### config.mk
export PLATFORM = asap7
export DESIGN_NAME = csc_pipe
export DESIGN_NICKNAME = d
export VERILOG_FILES = /design/src/rtl/csc_pipe.sv
export SDC_FILE = /design/constraint.sdc
export NUM_CORES = 2
export LEC_CHECK = 0
export BUFFER_PORTS_ARGS = -buffer_cell BUFx2_ASAP7_75t_R
export CORE_UTILIZATION = 30
export CORNER = TC
export CTS_CLUSTER_SIZE = 8
export DETAILED_ROUTE_END_ITERATION = 6
export GPL_TIMING_DRIVEN = 0
export PLACE_DENSITY_LB_ADDON = 0.05
export SYNTH_ARGS = -nofsm -noshare
export SYNTH_HDL_FRONTEND = slang
export SYNTH_SLANG_ARGS = --single-unit
### constraint.sdc
# times in ps, capacitances in fF
create_clock -name clk -period 780 [get_ports clk]
set_input_delay 78 -clock clk [delete_from_list [all_inputs] [get_ports clk]]
set_output_delay 78 -clock clk [all_outputs]
set_load 10 [all_outputs]
### src/rtl/csc_pipe.sv
// Three-stage colour-space converter: 3x3 signed matrix, rounding, bias, clip.
// Coefficients, biases and bypass are shadowed and reloaded on each vsync rising edge.
module csc_pipe #(
  parameter int DATA_WIDTH = 8,
  parameter int COEF_WIDTH = 10
) (
  input  logic                    clk,
  input  logic                    rst,
  input  logic                    i_vsync,
  input  logic                    i_hsync,
  input  logic                    i_de,
  input  logic [3*DATA_WIDTH-1:0] i_data,
  input  logic [COEF_WIDTH-1:0]   i_csc_coef00,
  input  logic [COEF_WIDTH-1:0]   i_csc_coef01,
  input  logic [COEF_WIDTH-1:0]   i_csc_coef02,
  input  logic [COEF_WIDTH-1:0]   i_csc_coef10,
  input  logic [COEF_WIDTH-1:0]   i_csc_coef11,
  input  logic [COEF_WIDTH-1:0]   i_csc_coef12,
  input  logic [COEF_WIDTH-1:0]   i_csc_coef20,
  input  logic [COEF_WIDTH-1:0]   i_csc_coef21,
  input  logic [COEF_WIDTH-1:0]   i_csc_coef22,
  input  logic [7:0]              i_csc_bias0,
  input  logic [7:0]              i_csc_bias1,
  input  logic [7:0]              i_csc_bias2,
  input  logic                    i_csc_bypass,
  output logic                    o_vsync,
  output logic                    o_hsync,
  output logic                    o_de,
  output logic [3*DATA_WIDTH-1:0] o_data
);

  localparam int FRAC_BITS = 8;
  localparam int PROD_W    = COEF_WIDTH + DATA_WIDTH + 1;
  localparam int SUM_W     = PROD_W + 2;
  localparam int RES_W     = SUM_W + 1;
  localparam int ROUND     = 1 << (FRAC_BITS - 1);

  // Matrix index is row*3 + column, i.e. coef_in[k*3+j] multiplies c_j into o_k.
  logic [COEF_WIDTH-1:0] coef_in [9];
  logic [7:0]            bias_in [3];

  assign coef_in[0] = i_csc_coef00;
  assign coef_in[1] = i_csc_coef01;
  assign coef_in[2] = i_csc_coef02;
  assign coef_in[3] = i_csc_coef10;
  assign coef_in[4] = i_csc_coef11;
  assign coef_in[5] = i_csc_coef12;
  assign coef_in[6] = i_csc_coef20;
  assign coef_in[7] = i_csc_coef21;
  assign coef_in[8] = i_csc_coef22;
  assign bias_in[0] = i_csc_bias0;
  assign bias_in[1] = i_csc_bias1;
  assign bias_in[2] = i_csc_bias2;

  logic                  vsync_prev_reg;
  logic                  vs_rise;
  logic [COEF_WIDTH-1:0] coef_sh_reg [9];
  logic [7:0]            bias_sh_reg [3];
  logic                  bypass_sh_reg;

  assign vs_rise = i_vsync & ~vsync_prev_reg;

  always_ff @(posedge clk) begin
    if (rst) begin
      vsync_prev_reg <= 1'b0;
      bypass_sh_reg  <= 1'b0;
      for (int i = 0; i < 9; i++) coef_sh_reg[i] <= '0;
      for (int i = 0; i < 3; i++) bias_sh_reg[i] <= '0;
    end else begin
      vsync_prev_reg <= i_vsync;
      if (vs_rise) begin
        bypass_sh_reg <= i_csc_bypass;
        for (int i = 0; i < 9; i++) coef_sh_reg[i] <= coef_in[i];
        for (int i = 0; i < 3; i++) bias_sh_reg[i] <= bias_in[i];
      end
    end
  end

  logic signed [PROD_W-1:0]     prod_reg [9];
  logic signed [PROD_W-1:0]     prod_next [9];
  logic signed [SUM_W-1:0]      sum_reg [3];
  logic signed [SUM_W-1:0]      sum_next [3];
  logic [DATA_WIDTH-1:0]        out_reg [3];
  logic [DATA_WIDTH-1:0]        out_next [3];
  // Bias and bypass travel with the pixel so a shadow reload never splits one pixel.
  logic [7:0]                   bias_d1_reg [3];
  logic [7:0]                   bias_d2_reg [3];
  logic                         byp_d1_reg;
  logic                         byp_d2_reg;
  logic [3*DATA_WIDTH-1:0]      data_d1_reg;
  logic [3*DATA_WIDTH-1:0]      data_d2_reg;
  logic [2:0]                   sync_d1_reg;
  logic [2:0]                   sync_d2_reg;
  logic [2:0]                   sync_d3_reg;

  genvar gi;
  generate
    for (gi = 0; gi < 9; gi++) begin : g_prod
      logic signed [PROD_W-1:0] coef_ext;
      logic signed [PROD_W-1:0] pix_ext;
      assign coef_ext      = PROD_W'($signed(coef_sh_reg[gi]));
      assign pix_ext       = PROD_W'(i_data[(gi % 3)*DATA_WIDTH +: DATA_WIDTH]);
      assign prod_next[gi] = coef_ext * pix_ext;
    end

    for (gi = 0; gi < 3; gi++) begin : g_chan
      logic signed [SUM_W-1:0] shifted;
      logic signed [RES_W-1:0] res;
      assign sum_next[gi] = SUM_W'(prod_reg[3*gi]) + SUM_W'(prod_reg[3*gi+1])
                          + SUM_W'(prod_reg[3*gi+2]) + SUM_W'(ROUND);
      assign shifted      = sum_reg[gi] >>> FRAC_BITS;
      assign res          = RES_W'(shifted) + RES_W'(bias_d2_reg[gi]);
      // Sign bit set means below zero; any bit above the component width means overflow.
      assign out_next[gi] = byp_d2_reg                   ? data_d2_reg[gi*DATA_WIDTH +: DATA_WIDTH] :
                            res[RES_W-1]                 ? '0 :
                            (|res[RES_W-2:DATA_WIDTH])   ? '1 :
                                                           res[DATA_WIDTH-1:0];
      assign o_data[gi*DATA_WIDTH +: DATA_WIDTH] = out_reg[gi];
    end
  endgenerate

  always_ff @(posedge clk) begin
    if (rst) begin
      for (int i = 0; i < 9; i++) prod_reg[i] <= '0;
      for (int i = 0; i < 3; i++) begin
        sum_reg[i]     <= '0;
        out_reg[i]     <= '0;
        bias_d1_reg[i] <= '0;
        bias_d2_reg[i] <= '0;
      end
      byp_d1_reg  <= 1'b0;
      byp_d2_reg  <= 1'b0;
      data_d1_reg <= '0;
      data_d2_reg <= '0;
      sync_d1_reg <= '0;
      sync_d2_reg <= '0;
      sync_d3_reg <= '0;
    end else begin
      for (int i = 0; i < 9; i++) prod_reg[i] <= prod_next[i];
      for (int i = 0; i < 3; i++) begin
        sum_reg[i]     <= sum_next[i];
        out_reg[i]     <= out_next[i];
        bias_d1_reg[i] <= bias_sh_reg[i];
        bias_d2_reg[i] <= bias_d1_reg[i];
      end
      byp_d1_reg  <= bypass_sh_reg;
      byp_d2_reg  <= byp_d1_reg;
      data_d1_reg <= i_data;
      data_d2_reg <= data_d1_reg;
      sync_d1_reg <= {i_vsync, i_hsync, i_de};
      sync_d2_reg <= sync_d1_reg;
      sync_d3_reg <= sync_d2_reg;
    end
  end

  assign {o_vsync, o_hsync, o_de} = sync_d3_reg;

endmodule

After elaboration in Yosys (flattened, before gate mapping)
Memory sizes are Yosys's and may differ from the RTL's.
Index checks and enable logic that the tools add are counted.
Widths: inputs -> output; s select.
- register bits: 61
- input port bits: 144
- output and inout bits: 27
- bits in writable memories: 420
- memories kept: 7
- word-level logic and storage cells: 123
- add/sub/neg operators: 12
- bitwise gates (word level): 35
- muxes and demuxes: 48
- reductions and logical operators: 3
- $mul: 9
- memory list (name ; depth ; bits a word ; rd ports ; clocked after Yosys merged registers in ; write ports ; line ; source):
    prod_reg ; 9 ; 19 ; 9 ; 0 ; 9 ; 79 ; logic signed [PROD_W-1:0] prod_reg [9];
    coef_sh_reg ; 9 ; 10 ; 9 ; 0 ; 9 ; 57 ; logic [COEF_WIDTH-1:0] coef_sh_reg [9];
    sum_reg ; 3 ; 21 ; 3 ; 0 ; 3 ; 81 ; logic signed [SUM_W-1:0] sum_reg [3];
    bias_d1_reg ; 3 ; 8 ; 3 ; 0 ; 3 ; 86 ; logic [7:0] bias_d1_reg [3];
    bias_d2_reg ; 3 ; 8 ; 3 ; 0 ; 3 ; 87 ; logic [7:0] bias_d2_reg [3];
    bias_sh_reg ; 3 ; 8 ; 3 ; 0 ; 3 ; 58 ; logic [7:0] bias_sh_reg [3];
    +1 memories ; - ; - ; - ; - ; - ; - ;
- operators by type and width (operator ; count):
    $mul 10x9->19 ; 9
    $mux 19 ; 9
    $mux 8 ; 21
    $mux 10 ; 9
    $add 20x19->21 ; 3
    $add 21x9->21 const B ; 3
    $mux 21 ; 3
    $add 19x19->20 ; 3
    $add 13x9->14 ; 3
    $reduce_or 13->1 ; 3
    $or 1x1->1 ; 33
    $mux 1 ; 6
    $and 1x1->1 ; 1
    $not 1->1 ; 1

Longest topological paths before layout
An unclocked memory read counts as a cell.
- word-level depth: 7
- gate-level depth with buffers: 26
- depth with buffers taken out: 23

Least setup slack after synthesis
Ideal clock, no wire load.
- kind: input to register
- start point: in i_data[1]
- end point: mem prod_reg[0][15] (netlist name)
- arrival: 830.9 ps
- slack: -71.6 ps
- cell stages on the path: 25
- library setup time: 20.7 ps
- path buffers: 4
- required time: 759.3 ps
- cells stage by stage: BUFx3 -> BUFx2 -> BUFx2 -> BUFx2 -> AND2x2 -> FAx1 -> INVx1 -> FAx1 -> OR3x1 -> AND4x1 -> OAI21x1 -> AND2x2 -> FAx1 -> INVx1 -> FAx1 -> MAJx2 -> MAJx2 -> MAJx2 -> MAJx2 -> MAJx2 -> MAJx2 -> MAJx2 -> MAJx2 -> XNOR2x2 -> NOR2x1
- RTL lines (item ; line ; source):
    start: declaration ; 12 ; input logic [3*DATA_WIDTH-1:0] i_data,
    end: declaration ; 79 ;

==> flow_metrics.tcl <==
set metrics [dict create \
    grt_pass1_wl_um 28300 \
    max_freq_mhz 1300 \
    gp_congestion 0.587 \
    syn_area_um2 648 \
    vdd_drop_max_v 0.00222 \
    clock_sinks 456 \
    syn_inst 5318 \
    initial_core_util 0.302 \
    vias_per_cell 7.42 \
    drive_gt1_frac 0.468 \
    skew_ps 12.4 \
    wl_m2_um 8690 \
    p_seq_frac 0.239 \
    globalRouteOverflowTotal 0 \
    htreeDepth 3 \
    dp_hpwl_um 16200 \
    crit_slowest_cell "FAx1" \
    drv_slew 0 \
    fp.coreArea_um2 2140 \
    clkPwrFrac 0.301 \
    powerDensity_nw_per_um2 5400 \
    endpoint_kind "flop" \
    cap_violations 0 \
    die_y_um 48.5 \
    drt_iter0_markers 1021 \
    start_kind "primary input" \
    cellLeakagePower_uw 0.675 \
    grt_max_degree 11 \
    synth_seq_cells 456 \
    post-route-drc-count 0 \
    wl_per_cell_um 3.21 \
    maxSlewHeadroom 0.431 \
    antenna_cells 0 \
    post-route-min-period_ps 769 \
    placed_cells 5908 \
    power.total_uw 3930 \
    swShare 0.346 \
    required_ps 853 \
    path_max_fanout 10 \
    cts_buffers 66 \
    synth_cell_type_count 48 \
    ys_seq_area_frac 0.205 \
    clock_latency_ps 98 \
    busiest_layer "M2" \
    io_buffer_count 162 \
    grt_use_total 0.101 \
    rsz0062_at_grt "yes" \
    pin_count 171 \
    die_x_um 48.5 \
    hold_viol 0 \
    synth_warnings 6 \
    async_flop_share 0 \
    num_rows 171 \
    ant_nets 0 \
    drt-total-wl_um 20100 \
    syn_avg_cell_area_um2 0.122 \
    internal-power_uw 2570 \
    syn_nets 6009 \
    p_comb_frac 0.460 \
    finalSetupViolCount 0 \
    die_area_um2 2350 \
    nNetsFinal 6512 \
    crit_arrival_ps 842 \
    p_sw_uw 1360 \
    m3_length_um 9970 \
    crit_type "in -> reg" \
    status "finished clean" \
    route.m4.wl_um 1080 \
    max_stage_delay_ps 78 \
    largest_reg_flops 171 \
    route.vias.total 46400 \
    tightest_slew_ps 182 \
    post-route-period-util 0.986 \
    syn_to_final_growth_pct 12.3 \
    clockRootBuffer "BUFx16f" \
    synthFlopType "DFFHQNx1" \
    grt_pass1_vias 42400 \
    m3_usage 0.210 \
    min_path_type "in -> reg" \
    instances_no_fill 6254 \
    dr.pass1.iters 4 \
    clockBufferDepth 3 \
    fin_setup_tns_ps 0 \
    use_m4 0.0205 \
    crit_chain "BUFx2, BUFx2, BUFx2, BUFx3, OA211x2, OR2x2, FAx1, INVx1, FAx1, INVx1, FAx1, XOR2x2, INVx1, AO221x1, OA21x2, MAJx2, MAJx2, MAJx2, AO221x1, XNOR2x2, AND2x2" \
    cts_tree "done" \
    m2_usage 0.248 \
    clk_pin_slew_ps 11 \
]
cell families (layout without fill, tap and decap cells):
logic type,Yosys count,after routing,synth area share
and+or+nand+nor,1570,1570,0.216
buffers and inverters,1242,1750,0.0946
AOI/OAI and AO/OA,805,805,0.148
DFF,456,456,0.205
adders and majority gates,738,738,0.211
xor gates and xnor gates,507,507,0.126
worst max-delay path: cells and delay by family:
kind	cells	cell delay [ps]
compound gates	4	138
xor+xnor	2	86
fa+ha+maj	6	261
buf+inv	7	219
simple gates	2	50
Yosys cell counts (133+ instances only):
cell / count / area [um^2]
NAND2x1: 135 / 11.8
FAx1: 547 / 112
OR3x1: 133 / 11.6
OA211x2: 237 / 27.6
INVx1: 1014 / 44.4
NOR2x1: 256 / 22.4
XOR2x2: 175 / 28.1
MAJx2: 191 / 25.1
BUFx2: 212 / 15.5
DFFHQNx1: 456 / 133
OR2x2: 173 / 15.1
AND2x2: 696 / 60.9
AO21x1: 133 / 11.6
XNOR2x2: 317 / 50.8
layout make-up:
type                       count  area (um^2)
multi-input combinational   3620          454
sequential                   456          133
fill                       10700         1420
inverter                    1017         45.0
tap                          428         12.5
clock inverter                 6         2.33
clock buffer                  67         28.3
buffer                       224         19.2
timing repair buffer         436         33.5
final timing paths:
| check | from | slack (ps) | cells after the start | end |
|---|---|---|---|---|
| setup reg to reg | coef_sh_reg[0][11]$_SDFFCE_PN0P_ | 20 | 21 | prod_reg[0][35]$_SDFF_PP0_ |
| hold / removal | i_csc_coef21[0] | 15 | 2 | coef_sh_reg[0][70]$_SDFFCE_PN0P_ |
| hold reg to reg | data_d1_reg[8]$_SDFF_PP0_ | 41 | 1 | data_d2_reg[8]$_SDFF_PP0_ |
| setup / recovery | i_data[14] | 11 | 21 | prod_reg[0][35]$_SDFF_PP0_ |
through the flow:
stage | utilization | hold slack [ps] | worst slack, ps | cell area, um^2
2_1_floorplan | - | 48.9 | -15.9 | 650
3_3_place_gp | 0.315 | 48.8 | -165 | 674
3_5_place_dp | 0.315 | 49.2 | -165 | 674
4_1_cts | 0.336 | 0.103 | -5.85 | 720
5_1_grt | 0.339 | 6.07 | -7.81 | 728
6_report | 0.339 | 14.7 | 10.8 | 728
repair_timing:
item,in CTS,in global routing
resized for setup,20,42
endpoints found under the hold margin,117,0
cloned,0,0
endpoints found under the setup margin,13,17
hold buffers,164,0
pin swaps,24,49
setup buffers,36,74
metal layers:
layer	share of wire	vias up
M4	0.054	225
M5	0.017	0
M3	0.50	1778
M1	-	16500
M7	0	-
M6	0	0
M2	0.43	27900
layout by cell type, fill, tap and decap left out, types with 18 or more instances in the layout:
cell	Yosys	routed
INVx1	1014	985
AND2x2	696	695
FAx1	547	547
BUFx2	212	499
DFFHQNx1	456	454
XNOR2x2	317	317
NOR2x1	256	256
OA211x2	237	237
MAJx2	191	191
XOR2x2	175	175
OR2x2	173	173
NAND2x1	135	134
OR3x1	133	133
AO21x1	133	133
BUFx3	9	128
AO22x1	127	126
OA21x2	116	116
AND3x1	97	96
BUFx24	0	58
AOI21x1	48	48
AND4x1	32	32
OAI21x1	30	30
INVx2	3	30
AO221x1	25	25
OR4x1	22	22
BUFx6f	3	18
AO32x1	18	18
power by group through the flow:
stage	Clock (uW)	Sequential [uW]	Combinational [uW]
floorplan	0	939	1500
detailed placement	0	957	1760
CTS	1200	940	1800
global placement	0	958	1760
global route	1230	944	1900
finish	1180	937	1810
(Power assumes the default switching activity.)
